--- src/rtl/commit_monitor_pkg.sv ---
// +----------------------------------------------------------------------------+
// | commit_monitor_pkg : shared constants, FSM states and lane record for the  |
// |                      commit monitor slice                                  |
// | Revision: 1.0                                                              |
// +----------------------------------------------------------------------------+
`default_nettype none

package commit_monitor_pkg;

  localparam logic [63:0] PC_START_DEFAULT    = 64'h8000_0000;
  localparam logic [6:0]  TRAP_OPCODE_DEFAULT = 7'h6b;
  localparam logic [7:0]  TIMEOUT_CODE        = 8'hff;
  localparam int          MAX_LANES           = 4;

  localparam logic [1:0] ST_RUN          = 2'd0;
  localparam logic [1:0] ST_HALT_TRAP    = 2'd1;
  localparam logic [1:0] ST_HALT_TIMEOUT = 2'd2;

  // pc/wdata are held at the widest supported XLEN
  typedef struct packed {
    logic        valid;
    logic [63:0] pc;
    logic [31:0] inst;
    logic        wen;
    logic [4:0]  wdest;
    logic [63:0] wdata;
    logic        skip;
  } commit_lane_t;

  function automatic logic [63:0] count_ones(input logic [MAX_LANES-1:0] m);
    logic [63:0] n;
    n = '0;
    for (int i = 0; i < MAX_LANES; i++) begin
      n = n + {63'd0, m[i]};
    end
    return n;
  endfunction

endpackage

`default_nettype wire

--- src/rtl/commit_monitor_lane_mask.sv ---
// +----------------------------------------------------------------------------+
// | commit_monitor_lane_mask : contiguous-prefix and trap-squash lane masking  |
// | Revision: 1.0                                                              |
// +----------------------------------------------------------------------------+
`default_nettype none

module commit_monitor_lane_mask
  import commit_monitor_pkg::*;
#(
  parameter int         COMMIT_WIDTH = 2,
  parameter logic [6:0] TRAP_OPCODE  = TRAP_OPCODE_DEFAULT
) (
  input  logic [COMMIT_WIDTH-1:0]      valid_i,
  input  logic [COMMIT_WIDTH*7-1:0]    opcode_i,
  output logic [COMMIT_WIDTH-1:0]      mask_o,
  output logic                         order_err_now_o,
  output logic                         trap_hit_o,
  output logic [$clog2(MAX_LANES)-1:0] trap_lane_o
);

  logic [COMMIT_WIDTH-1:0] prefix;

  always_comb begin
    prefix      = '0;
    mask_o      = '0;
    trap_hit_o  = 1'b0;
    trap_lane_o = '0;
    prefix[0]   = valid_i[0];
    for (int i = 1; i < COMMIT_WIDTH; i++) begin
      prefix[i] = prefix[i-1] & valid_i[i];
    end
    order_err_now_o = |(valid_i & ~prefix);
    // the oldest trap lane still commits; everything younger is dropped
    for (int i = 0; i < COMMIT_WIDTH; i++) begin
      if (prefix[i] && !trap_hit_o) begin
        mask_o[i] = 1'b1;
        if (opcode_i[i*7 +: 7] == TRAP_OPCODE) begin
          trap_hit_o  = 1'b1;
          trap_lane_o = ($clog2(MAX_LANES))'(i);
        end
      end
    end
  end

endmodule

`default_nettype wire

--- src/rtl/commit_monitor.sv ---
// +----------------------------------------------------------------------------+
// | commit_monitor : multi-lane retire tracker feeding commit/trap/counters.   |
// | Optional macro COMMIT_MONITOR_PERF_EN enables the idle_cnt_o counter.      |
// | Revision: 1.0                                                              |
// +----------------------------------------------------------------------------+
`default_nettype none

module commit_monitor
  import commit_monitor_pkg::*;
#(
  parameter int          COMMIT_WIDTH   = 2,
  parameter int          XLEN           = 64,
  parameter logic [63:0] PC_START       = PC_START_DEFAULT,
  parameter logic [6:0]  TRAP_OPCODE    = TRAP_OPCODE_DEFAULT,
  parameter int          TIMEOUT_CYCLES = 5000
) (
  input  logic                         clock,
  input  logic                         reset,
  input  logic [COMMIT_WIDTH-1:0]      rt_valid_i,
  input  logic [COMMIT_WIDTH*XLEN-1:0] rt_pc_i,
  input  logic [COMMIT_WIDTH*32-1:0]   rt_inst_i,
  input  logic [COMMIT_WIDTH-1:0]      rt_wen_i,
  input  logic [COMMIT_WIDTH*5-1:0]    rt_wdest_i,
  input  logic [COMMIT_WIDTH*XLEN-1:0] rt_wdata_i,
  input  logic [COMMIT_WIDTH-1:0]      rt_skip_i,
  input  logic [XLEN-1:0]              a0_data_i,
  output logic [COMMIT_WIDTH-1:0]      cmt_valid_o,
  output logic [COMMIT_WIDTH*XLEN-1:0] cmt_pc_o,
  output logic [COMMIT_WIDTH*32-1:0]   cmt_inst_o,
  output logic [COMMIT_WIDTH*XLEN-1:0] cmt_wdata_o,
  output logic [COMMIT_WIDTH-1:0]      cmt_wen_o,
  output logic [COMMIT_WIDTH*8-1:0]    cmt_wdest_o,
  output logic [COMMIT_WIDTH-1:0]      cmt_skip_o,
  output logic [63:0]                  cycle_cnt_o,
  output logic [63:0]                  instr_cnt_o,
  output logic                         trap_valid_o,
  output logic [7:0]                   trap_code_o,
  output logic [XLEN-1:0]              trap_pc_o,
  output logic                         order_err_o,
  output logic [63:0]                  idle_cnt_o
);

  localparam int              RUN_W      = $clog2(TIMEOUT_CYCLES) + 1;
  localparam logic [RUN_W-1:0] IDLE_LIMIT = RUN_W'(TIMEOUT_CYCLES - 1);

  logic [COMMIT_WIDTH-1:0]      mask;
  logic [COMMIT_WIDTH*7-1:0]    opcodes;
  logic                         order_err_now;
  logic                         trap_hit;
  logic [$clog2(MAX_LANES)-1:0] trap_lane;
  logic                         running;
  logic                         any_commit;
  logic                         unused_a0;

  logic [1:0]       state_q, state_d;
  logic             first_done_q;
  logic [63:0]      cycle_q, cycle_d;
  logic [63:0]      instr_q, instr_d;
  logic [RUN_W-1:0] run_len_q, run_len_d;
  logic             trap_valid_q, trap_valid_d;
  logic [7:0]       trap_code_q, trap_code_d;
  logic [XLEN-1:0]  trap_pc_q, trap_pc_d;
  logic [XLEN-1:0]  last_pc_q, last_pc_d;
  logic [XLEN-1:0]  trap_pc_sel;
  logic             order_err_q, order_err_d;

  assign running    = (state_q == ST_RUN);
  assign any_commit = running && (|mask);
  assign unused_a0  = ^a0_data_i[XLEN-1:8];

  commit_monitor_lane_mask #(
    .COMMIT_WIDTH (COMMIT_WIDTH),
    .TRAP_OPCODE  (TRAP_OPCODE)
  ) u_lane_mask (
    .valid_i         (rt_valid_i),
    .opcode_i        (opcodes),
    .mask_o          (mask),
    .order_err_now_o (order_err_now),
    .trap_hit_o      (trap_hit),
    .trap_lane_o     (trap_lane)
  );

  generate
    for (genvar i = 0; i < COMMIT_WIDTH; i++) begin : g_lane
      commit_lane_t lane_d, lane_q;
      logic [63:0]  lane_pc;

      assign opcodes[i*7 +: 7] = rt_inst_i[i*32 +: 7];
      assign lane_pc           = 64'(rt_pc_i[i*XLEN +: XLEN]);

      always_comb begin
        lane_d       = lane_q;
        lane_d.valid = 1'b0;
        if (running && mask[i]) begin
          lane_d.valid = 1'b1;
          lane_d.pc    = lane_pc;
          lane_d.inst  = rt_inst_i[i*32 +: 32];
          lane_d.wen   = rt_wen_i[i] && (rt_wdest_i[i*5 +: 5] != 5'd0);
          lane_d.wdest = rt_wdest_i[i*5 +: 5];
          lane_d.wdata = 64'(rt_wdata_i[i*XLEN +: XLEN]);
          // lane 0 is always the oldest committed lane of a contiguous mask
          lane_d.skip  = rt_skip_i[i] |
                         ((i == 0) && !first_done_q && (lane_pc == PC_START));
        end
      end

      always_ff @(posedge clock) begin
        if (reset) lane_q <= '0;
        else       lane_q <= lane_d;
      end

      assign cmt_valid_o[i]             = lane_q.valid;
      assign cmt_pc_o[i*XLEN +: XLEN]   = lane_q.pc[XLEN-1:0];
      assign cmt_inst_o[i*32 +: 32]     = lane_q.inst;
      assign cmt_wdata_o[i*XLEN +: XLEN] = lane_q.wdata[XLEN-1:0];
      assign cmt_wen_o[i]               = lane_q.wen;
      assign cmt_wdest_o[i*8 +: 8]      = {3'b000, lane_q.wdest};
      assign cmt_skip_o[i]              = lane_q.skip;
    end
  endgenerate

  always_comb begin
    trap_pc_sel = '0;
    last_pc_d   = last_pc_q;
    for (int i = 0; i < COMMIT_WIDTH; i++) begin
      if (running && mask[i]) last_pc_d = rt_pc_i[i*XLEN +: XLEN];
      if (trap_lane == ($clog2(MAX_LANES))'(i)) trap_pc_sel = rt_pc_i[i*XLEN +: XLEN];
    end
  end

  always_comb begin
    state_d      = state_q;
    cycle_d      = cycle_q;
    instr_d      = instr_q;
    run_len_d    = run_len_q;
    trap_valid_d = trap_valid_q;
    trap_code_d  = trap_code_q;
    trap_pc_d    = trap_pc_q;
    order_err_d  = order_err_q;
    if (running) begin
      cycle_d     = cycle_q + 64'd1;
      instr_d     = instr_q + count_ones(MAX_LANES'(mask));
      order_err_d = order_err_q | order_err_now;
      run_len_d   = any_commit ? '0 : run_len_q + 1'b1;
      // a trap commit clears the idle condition, so it wins over the watchdog
      if (trap_hit) begin
        state_d      = ST_HALT_TRAP;
        trap_valid_d = 1'b1;
        trap_code_d  = a0_data_i[7:0];
        trap_pc_d    = trap_pc_sel;
      end else if (!any_commit && (run_len_q == IDLE_LIMIT)) begin
        state_d      = ST_HALT_TIMEOUT;
        trap_valid_d = 1'b1;
        trap_code_d  = TIMEOUT_CODE;
        trap_pc_d    = last_pc_q;
      end
    end
  end

  always_ff @(posedge clock) begin
    if (reset) begin
      state_q      <= ST_RUN;
      first_done_q <= 1'b0;
      cycle_q      <= '0;
      instr_q      <= '0;
      run_len_q    <= '0;
      trap_valid_q <= 1'b0;
      trap_code_q  <= '0;
      trap_pc_q    <= '0;
      last_pc_q    <= '0;
      order_err_q  <= 1'b0;
    end else begin
      state_q      <= state_d;
      first_done_q <= first_done_q | any_commit;
      cycle_q      <= cycle_d;
      instr_q      <= instr_d;
      run_len_q    <= run_len_d;
      trap_valid_q <= trap_valid_d;
      trap_code_q  <= trap_code_d;
      trap_pc_q    <= trap_pc_d;
      last_pc_q    <= last_pc_d;
      order_err_q  <= order_err_d;
    end
  end

`ifdef COMMIT_MONITOR_PERF_EN
  logic [63:0] idle_cnt_q;

  always_ff @(posedge clock) begin
    if (reset)                       idle_cnt_q <= '0;
    else if (running && !any_commit) idle_cnt_q <= idle_cnt_q + 64'd1;
  end

  assign idle_cnt_o = idle_cnt_q;
`else
  assign idle_cnt_o = '0;
`endif

  assign cycle_cnt_o  = cycle_q;
  assign instr_cnt_o  = instr_q;
  assign trap_valid_o = trap_valid_q;
  assign trap_code_o  = trap_code_q;
  assign trap_pc_o    = trap_pc_q;
  assign order_err_o  = order_err_q;

endmodule

`default_nettype wire

--- config.mk ---
export PLATFORM = asap7
export DESIGN_NAME = commit_monitor
export DESIGN_NICKNAME = d
export VERILOG_FILES = /design/src/rtl/commit_monitor_pkg.sv /design/src/rtl/commit_monitor_lane_mask.sv /design/src/rtl/commit_monitor.sv
export SDC_FILE = /design/constraint.sdc
export NUM_CORES = 1
export LEC_CHECK = 0
export BUFFER_PORTS_ARGS = -buffer_cell BUFx2_ASAP7_75t_R
export CORE_AREA = 2 2 32.4 32.6
export CORNER = BC
export CTS_BUF_LIST = BUFx2_ASAP7_75t_R BUFx4_ASAP7_75t_R BUFx8_ASAP7_75t_R
export DETAILED_ROUTE_END_ITERATION = 10
export DIE_AREA = 0 0 34.4 34.6
export GPL_TIMING_DRIVEN = 1
export PLACE_DENSITY_LB_ADDON = 0.08
export SETUP_SLACK_MARGIN = 15.0
export SYNTH_ARGS = -nofsm -noshare
export SYNTH_HDL_FRONTEND = slang
export SYNTH_HIERARCHICAL = 1
export SYNTH_MINIMUM_KEEP_SIZE = 0
export SYNTH_SLANG_ARGS = --single-unit
--- constraint.sdc ---
# times in ps, capacitances in fF
create_clock -name clock -period 314 [get_ports clock]
set_input_delay 0 -clock clock [delete_from_list [all_inputs] [get_ports clock]]
set_output_delay 0 -clock clock [all_outputs]
set_load 2 [all_outputs]
* Word-level counts from Yosys, hierarchy flattened
Cells that the tools add are included.
** Word-level totals
- Input port bits :: 402
- Bits in registers :: 619
- Output and inout bits :: 608
- Word-level logic and storage cells :: 82
** Cells by class
- Equal/unequal tests :: 5
- Multiplexer cells :: 23
- Add/subtract/negate cells :: 4
- Reductions and logical operators :: 20
- Bitwise logic cells :: 6
** Operators with widths (count)
- two-way mux 64 bit :: 6
- two-way mux 168 bit :: 2
- adder 64 x 1 -> 64 bit (second input constant) :: 1
- adder 64 x 2 -> 64 bit :: 1
- == test 64 x 32 -> 1 bit (second input constant) :: 1
- two-way mux 8 bit :: 2
- adder 14 x 1 -> 14 bit (second input constant) :: 1
- == test 14 x 13 -> 1 bit (second input constant) :: 1
- == test 7 bit (second input constant) :: 2
- two-way mux 14 bit :: 1
- nonzero test 5 bit :: 2
- two-way mux 1 bit :: 9
- logical AND 1 bit :: 8
- two-way mux 2 bit :: 3
- logical NOT 2 bit :: 2
- nonzero test 2 bit :: 2
- OR reduction 2 bit :: 2
- logical NOT 1 bit :: 3
- OR 1 bit :: 3
- adder 1 x 1 -> 2 bit :: 1
- AND 2 bit :: 1
- == test 2 x 1 -> 1 bit (second input constant) :: 1
- NOT 2 bit :: 1
- AND reduction 2 bit :: 1
- AND 1 bit :: 1

* Depth between registers and ports, before layout
Gate-level depths: netlist (run 1).
- Depth after elaboration :: 12
- Gate-level depth with buffers :: 13
- Depth with buffers taken out :: 10

* Hierarchy
Netlist (run 1), hierarchy kept.
** Modules (own cells, without submodules)
- commit_monitor :: cells each 3265, instances 1, area an instance 412.177 um2, seq. area each 180.500 um2
- commit_monitor_lane_mask :: cells each 17, instances 1, area an instance 1.706 um2, seq. area each 0.000 um2

* Worst setup path after synthesis (run 1)
OpenSTA, ideal clock, no wires.
- Kind :: register -> register
- From :: register instr_q[0] (netlist: instr_cnt_o[0])
- To :: register instr_q[59] (netlist: instr_cnt_o[59])
- Library setup time :: 15.2 ps
- Required time :: 298.8 ps
- Stages on the path, launching flop included :: 12
- Arrival time :: 254.8 ps
- Buffers on the path :: 3
- Slack :: 44.0 ps
- Period minus slack after synthesis :: 270.0 ps
- Path through :: DFFHQNx1 INVx1 FAx1 OR2x2 OR3x1 BUFx3 OR4x1 BUFx6f OR5x1 BUFx3 OAI21x1 AND3x2
** Between the ends
- Longest elaborated chain between the ends :: 1
** RTL lines
- start: declaration :: line commit_monitor.sv:58 : logic [63:0] instr_q, instr_d;
- start signal: assignment :: line commit_monitor.sv:176 : instr_q <= instr_d;
- adder 64 x 2 -> 64 bit :: line commit_monitor.sv:142 : instr_d = instr_q + count_ones(MAX_LANES'(mask));
Every way passes these cells.
A chain may end at the register's enable or synchronous reset.

* Worst setup path in the final report (run 1)
- From :: register state_q[0]
- To :: register last_pc_q[50]
** Between the ends
- Longest elaborated chain between the ends :: 3
- Elaborated cells on any way between the ends :: 5
- Those cells by class :: mux (1); reduce/logical (4)
** RTL lines
- start: declaration :: line commit_monitor.sv:55 : logic [1:0] state_q, state_d;
- start signal: assignment :: line commit_monitor.sv:173 : state_q <= state_d;
- logical NOT 2 bit (*) :: line commit_monitor.sv:67 : assign running = (state_q == ST_RUN);
- logical AND 1 bit :: line commit_monitor.sv:126 : if (running && mask[i]) last_pc_d = rt_pc_i[i*XLEN +: XLEN];
- two-way mux 64 bit or nonzero test 2 bit (tied branches)
- end signal: assignment :: line commit_monitor.sv:181 : last_pc_q <= last_pc_d;
- end: declaration :: line commit_monitor.sv:63 : logic [XLEN-1:0] last_pc_q, last_pc_d;
Every way passes the cells marked *; elsewhere a longest branch is shown, timed or not.

==> impl_metrics.json, run 1 <==
{
  "rsz0062_at_grt": "true",
  "start_util_pct": 45.1,
  "reg2reg_depth": 9,
  "drive_gt1_share_pct": 63.2,
  "cts.sinks": 619,
  "synth.yosys.seq_area_share_pct": 43.6,
  "clockBufferDepth": 3,
  "cp_cell_sequence": "BUFx3 -> NAND3x2 -> BUFx6f -> NOR2x2 -> BUFx6f -> AO222x2 -> BUFx2 -> AND2x2 -> BUFx2",
  "hp-class": "in2reg",
  "cp_num_buf_inv": 5,
  "antennaDiodeCount": 0,
  "die_y_um": 34.6,
  "ir_worst_vdd_mv": 4.13,
  "final_cells": 5906,
  "cts-resized-gates": 0,
  "end_kind": "flop",
  "netlist_top_cells_area": "DFFHQNx1 44%, OA211x2 9.5%, INVx1 6.6%, NAND2x1 5.4%, BUFx2 4.9%",
  "gp_congestion": 0.591,
  "synth_top_cell_by_area": "DFFHQNx1",
  "num_vias": 40500,
  "status": "complete, but fails checks",
  "core_um2": 918,
  "path_delay_family": "buffers and inverters",
  "max_freq_ghz": 3.47,
  "drt_wl_total_um": 15800,
  "synth_common_cells": "629 x INVx1, 619 x DFFHQNx1, 336 x OA211x2",
  "htree_num_levels": 3,
  "cts_tree": "built",
  "viasPerCell": 6.86,
  "clk_pin_slew_worst_paths_ps": 12,
  "regToRegStartpoint": "state_q[0]",
  "nFillCells": 4588,
  "wl_m2_um": 5210,
  "syn-cell-area_um2": 414,
  "path_class": "reg2reg",
  "min_to": "cmt_wdata_o[96]",
  "critPathMaxStageDelay_ps": 58,
  "rows": 112,
  "finalMaxSlewViolations": 17,
  "syn_avg_cell_area_um2": 0.126,
  "synth.distinct_cells": 40,
  "dp_hpwl_um": 10300,
  "firstDrtPassIters": 4,
  "ys.flop_type": "DFFHQNx1",
  "grt_pass1_wl_um": 20700,
  "worstReg2RegEnd": "last_pc_q[50]",
  "grt_pass1_vias": 33100,
  "ios": 1010,
  "worstHoldStart": "rt_wdata_i[96]",
  "slew_headroom_pct": -4.28,
  "ys_ff_latch": 619,
  "min_period_ps": 288,
  "required_ps": 377,
  "place_inst": 4276,
  "finalCritPeriodShare_pct": 91.9,
  "dr_wl_m4_um": 2480,
  "setup_viol": 0,
  "yosys.cell_count.top_type": "INVx1",
  "rrSetupSlack_ps": 26,
  "grt_max_degree": 129,
  "die_w_um": 34.4,
  "final_cell_area_um2": 603,
  "crit_slowest_cell": "AO222x2",
  "portBuffers": 883,
  "violations": "max-slew violations",
  "critPathArrivalTime_ps": 351,
  "worstMarginPinSlew_ps": 334,
  "synthArstFlopShare_pct": 0,
  "hold_violations": 0,
  "cts_root_buf": "BUFx8",
  "cts_buffers": 75,
  "area_delta_synth_final_pct": 45.7,
  "power_density_nw_per_um2": 11900,
  "drtIter0Drc": 955,
  "die-area_um2": 1190,
  "p_leak_nw": 391,
  "maxUsedRoutingLayer": "M6",
  "max_cap_violations": 0,
  "clkLatencyLatePin_ps": 71,
  "hold_path_depth": 6,
  "drc": 0,
  "ys_warn_count": 33,
  "grt_usage_pct": 14.0,
  "synth_top_area_share_pct": 43.6,
  "setup-tns-final_ps": 0,
  "netlist_instances": 3282,
  "dpl_cell_area_um2": 475,
  "num-nets-final": 5992,
  "start_kind": "flop",
  "wl_per_cell_um": 2.67,
  "grt.overflow.total": 0,
  "cp_max_fo": 64,
  "ant_nets": 0,
  "fin_skew_ps": 4.90,
  "routed-wl-m3_um": 7230
}
[worst register-to-register path: cells and delay by family, from the launching register on]
kind            cells  stage delay [ps]
compound gates      1              101
flops               1               40
simple gates        3               42
buf+inv             5               99
[routing by layer]
metal  vias up  global-route usage, %
M7           -                      0
M6           0                      0
M5           6                   4.45
M4         694                   8.57
M3        3247                   26.3
M2       21300                   29.5
M1       15300                      -
[per-stage QoR]
| stage | hold WS (ps) | utilization, % | total power, mW | worst slack (ps) |
|---|---|---|---|---|
| global route | 0.103 | 65.7 | 7.32 | 23.0 |
| detailed placement | 21.5 | 51.7 | 4.24 | 30.7 |
| global placement | 20.7 | 51.7 | 4.24 | 30.7 |
| CTS | -39.7 | 60.7 | 6.95 | 45.3 |
| finish | 3.82 | 65.7 | 7.16 | 25.5 |
| floorplan | 7.46 | - | 3.92 | 44.0 |
[cell usage in the layout, fill, tap and decap left out, drive strengths merged]
| cell type | n |
|---|---|
| DFFHQN | 619 |
| AO221 | 8 |
| AND3 | 44 |
| OA211 | 336 |
| AO21 | 71 |
| INV | 633 |
| OAI21 | 30 |
| XNOR2 | 85 |
| BUF | 2563 |
| NAND3 | 3 |
| NAND2 | 254 |
| AO32 | 1 |
| NOR2 | 14 |
| FA | 1 |
| OR2 | 196 |
| AND4 | 2 |
| AOI211 | 1 |
| AOI221 | 1 |
| AND2 | 223 |
| AND5 | 2 |
| OR3 | 115 |
| TIELO | 71 |
| OA21 | 66 |
| XOR2 | 3 |
| OR5 | 41 |
| OAI22 | 64 |
| AO222 | 64 |
| OR4 | 104 |
| AOI21 | 10 |
[kinds of logic (layout without fill, tap and decap cells)]
kind of cell,after synthesis,after routing,synth area share (%)
xor+xnor,88,88,3.43
flops,619,619,43.6
fa+ha+maj,1,1,0.0493
compound gates,652,652,19.1
other cells,2,71,0.0211
buf+inv,922,3196,11.9
simple gates,998,998,21.9
[sequential cells by signal, summed over array words and instances, names as in the netlist, 2 cells and up]
name / flops
cmt_wdest_o: 10
cmt_skip_o: 2
run_len_q: 14
cmt_wen_o: 2
state_q: 2
trap_code_o: 8
instr_cnt_o: 64
cycle_cnt_o: 64
last_pc_q: 64
cmt_inst_o: 64
trap_pc_o: 64
cmt_pc_o: 128
cmt_wdata_o: 128
cmt_valid_o: 2
[layout make-up]
class                           count  area, µm²  area share (%)
Tap cell                          281       8.19            1.36
Clock inverter                      4      0.262          0.0435
Timing Repair Buffer             2454        181            30.1
Inverter                          629       27.6            4.57
Tie cell                           71       3.11           0.515
Sequential cell                   619        181            29.9
Multi-Input combinational cell   1739        185            30.6
Clock buffer                      109       17.5            2.91
[report_power, final]
group	internal, mW	switching, mW
logic	0.806	0.626
registers	3.15	0.0788
clock network	1.41	1.10
[how the worst max path moves through the flow]
stage,startpoint,depth (start not counted),slack [ps],end
2_1_floorplan,instr_cnt_o[0],11,44,instr_cnt_o[59]
3_3_place_gp,rt_valid_i[0],11,31,instr_cnt_o[26]
3_5_place_dp,rt_valid_i[0],11,31,instr_cnt_o[26]
4_1_cts,state_q[0],8,45,last_pc_q[35]
5_1_grt,state_q[0],8,23,last_pc_q[32]
6_report,state_q[0],9,26,last_pc_q[50]
[timing repair]
action,in CTS,in global routing
setup buffers,0,0
hold buffers,880,637
endpoints found under the hold margin,489,372
endpoints found under the setup margin,0,1
No activity file was read; power rests on OpenSTA's default activity.
==> inputs of run 2 (changes only) <==
--- a/config.mk
+++ b/config.mk
@@ -5,12 +5,13 @@
 export SDC_FILE = /design/constraint.sdc
 export NUM_CORES = 1
 export LEC_CHECK = 0
+export ABC_AREA = 1
 export BUFFER_PORTS_ARGS = -buffer_cell BUFx2_ASAP7_75t_R
-export CORE_AREA = 2 2 32.4 32.6
+export CORE_AREA = 2 2 32.1 32.3
 export CORNER = BC
 export CTS_BUF_LIST = BUFx2_ASAP7_75t_R BUFx4_ASAP7_75t_R BUFx8_ASAP7_75t_R
 export DETAILED_ROUTE_END_ITERATION = 10
-export DIE_AREA = 0 0 34.4 34.6
+export DIE_AREA = 0 0 34.1 34.3
 export GPL_TIMING_DRIVEN = 1
 export PLACE_DENSITY_LB_ADDON = 0.08
 export SETUP_SLACK_MARGIN = 15.0
==> run 2 against run 1 <==
Effect of this change: count of clock-buffer cells in the layout increased by 3; power increased by 1.9%; sequential power about the same; via count increased by 16%; combinational power increased by 12%; first-iteration DRC count decreased by 21%; critical path depth decreased by 3; clock skew increased by 1.2 ps; the flow still finishes with violations (max-slew violations); largest cell class unchanged.
==> impl_metrics.json, run 2 <==
{
  "ys.flop_type": "DFFHQNx1",
  "drtIter0Drc": 755,
  "cts_root_buf": "BUFx8",
  "clockBufferDepth": 3,
  "reg2reg_depth": 6,
  "cts_buffers": 75,
  "status": "complete, but fails checks",
  "min_period_ps": 302,
  "synth_top_area_share_pct": 38.8,
  "worstReg2RegEnd": "cmt_pc_o[94]",
  "max_freq_ghz": 3.32,
  "rows": 111,
  "cp-startpoint": "state_q[1]",
  "clk_pin_slew_worst_paths_ps": 13,
  "syn-cell-area_um2": 465,
  "dp_hpwl_um": 11800,
  "required_ps": 377,
  "gp_congestion": 0.632,
  "netlist_top_cells_area": "DFFHQNx1 39%, OA21x2 11%, NAND2x1 8.0%, NOR2x1 6.8%, INVx1 6.4%",
  "cp_max_fo": 103,
  "die-area_um2": 1170,
  "p_leak_nw": 407,
  "worstMarginPinSlew_ps": 366,
  "violations": "max-slew violations",
  "start_util_pct": 51.7,
  "fin_skew_ps": 6.07,
  "hp-class": "in2reg",
  "regToRegStartpoint": "state_q[1]",
  "worst_slack_ps": 12.4,
  "synth.yosys.seq_area_share_pct": 38.8,
  "drc": 0,
  "rrSetupSlack_ps": 12,
  "finalMaxSlewViolations": 39,
  "critPathArrivalTime_ps": 365,
  "synth_top_cell_by_area": "DFFHQNx1",
  "num_vias": 47100,
  "start_kind": "flop",
  "power_density_nw_per_um2": 11000,
  "grt_pass1_wl_um": 23200,
  "max_cap_violations": 0,
  "grt_max_degree": 104,
  "ys_warn_count": 33,
  "layout_commonest_cell": "BUFx2",
  "wl_per_cell_um": 2.74,
  "ir_worst_vdd_mv": 4.01,
  "synthArstFlopShare_pct": 0,
  "grt_usage_pct": 15.9,
  "grt.overflow.total": 0,
  "core_um2": 900,
  "end_kind": "flop",
  "num-nets-final": 6788,
  "place_inst": 4910,
  "die_w_um": 34.1,
  "hold_violations": 0,
  "cts.sinks": 619,
  "netlist_instances": 3921,
  "ant_nets": 0,
  "pre_cts_slack_ps": 14.2,
  "syn_avg_cell_area_um2": 0.119,
  "area_delta_synth_final_pct": 43.1,
  "yosys.cell_count.top_type": "INVx1",
  "antennaDiodeCount": 0,
  "final_cells": 6710,
  "cts_tree": "built",
  "finalPower_mw": 7.30,
  "synth_common_cells": "676 x INVx1, 619 x DFFHQNx1, 520 x OA21x2",
  "synth.distinct_cells": 38,
  "clkLatencyLatePin_ps": 73,
  "ys_ff_latch": 619,
  "endpoint": "cmt_pc_o[94]",
  "mostFrequentLayoutCells": "2584 x BUFx2, 671 x INVx1, 619 x DFFHQNx1, 520 x OA21x2, 425 x NAND2x1",
  "portBuffers": 883,
  "rsz0062_at_grt": "false",
  "slew_headroom_pct": -14.4,
  "setup_viol": 0,
  "setup-tns-final_ps": 0,
  "htree_num_levels": 3,
  "ios": 1010,
  "viasPerCell": 7.02,
  "grt_pass1_vias": 38200,
  "drt_wl_total_um": 18400,
  "path_class": "reg2reg",
  "drive_gt1_share_pct": 52.8,
  "finalCritPeriodShare_pct": 96.0,
  "die_y_um": 34.3,
  "firstDrtPassIters": 4
}
run 2: cell count changes in the layout (fill, tap and decap cells not counted), moves of 109 or more:
| cell | previous run | this run |
|---|---|---|
| AND2x2 | 222 | 87 |
| AO21x1 | 71 | 185 |
| AOI21x1 | 10 | 252 |
| BUFx2 | 2414 | 2584 |
| NAND2x1 | 253 | 425 |
| NOR2x1 | 12 | 364 |
| OA211x2 | 336 | 11 |
| OA21x2 | 66 | 520 |
| OR2x2 | 196 | 2 |
| OR3x1 | 113 | 4 |
run 2: routing by layer:
layer	vias up	wire length (µm)	GRT usage, %
M1	17300	-	-
M2	24400	5440	33.4
M3	4475	8440	30.4
M4	925	3190	8.86
M5	38	1260	5.64
M6	10	45	0.267
M7	-	0	0
run 2: per-stage QoR:
stage | hold slack [ps] | cell area (µm²) | utilization [%]
after floorplan | 4.03 | 468 | -
after global placement | 17.1 | 525 | 58.4
after detailed placement | 17.2 | 525 | 58.4
after CTS | -51.3 | 617 | 68.6
after global routing | -0.285 | 665 | 73.9
final | 1.89 | 665 | 73.9
run 2: where the power goes:
group	internal, mW	total (mW)	switching [mW]
logic	0.845	1.60	0.751
registers	3.14	3.20	0.0645
clock network	1.35	2.50	1.15
run 2: repair_timing:
item / 4_1_cts / 5_1_grt
endpoints found under the setup margin: 0 / 0
setup buffers: 0 / 0
gates resized for setup: 0 / 0
hold buffers: 1011 / 665
endpoints found under the hold margin: 484 / 449
run 2: how the worst min path moves through the flow:
stage | start | end | slack, ps | cells after the start
final | rt_inst_i[6] | state_q[1] | 2 | 9
after global routing | rt_wdata_i[69] | cmt_wdata_o[69] | -0.3 | 7
after CTS | rt_wdata_i[12] | cmt_wdata_o[12] | -51 | 3
after detailed placement | rt_inst_i[43] | cmt_inst_o[43] | 17 | 2
after global placement | rt_inst_i[42] | cmt_inst_o[42] | 17 | 2
after floorplan | rt_skip_i[0] | cmt_skip_o[0] | 4 | 2
run 2: cell type report:
type / count / area, µm²
Clock buffer: 112 / 16.9
Clock inverter: 12 / 0.831
Fill cell: 4199 / 234
Inverter: 680 / 30.0
Multi-Input combinational cell: 2323 / 233
Sequential cell: 619 / 181
Tap cell: 278 / 8.11
Tie cell: 71 / 3.11
Timing Repair Buffer: 2615 / 193
run 2: critical path, cell delays in order, from the launching register on:
cell	delay, ps
DFFHQNx1	57
AND2x4	25
BUFx6f	29
AND3x1	43
BUFx2	16
OA21x2	16
BUFx2	13
run 2: kinds of logic after synthesis:
group	Yosys count	share of synthesized area [%]
simple gates	1180	23.8
compound gates	1139	26.0
other cells	2	0.0188
flops	619	38.8
buf+inv	977	11.2
fa+ha+maj	1	0.0439
xor+xnor	3	0.103
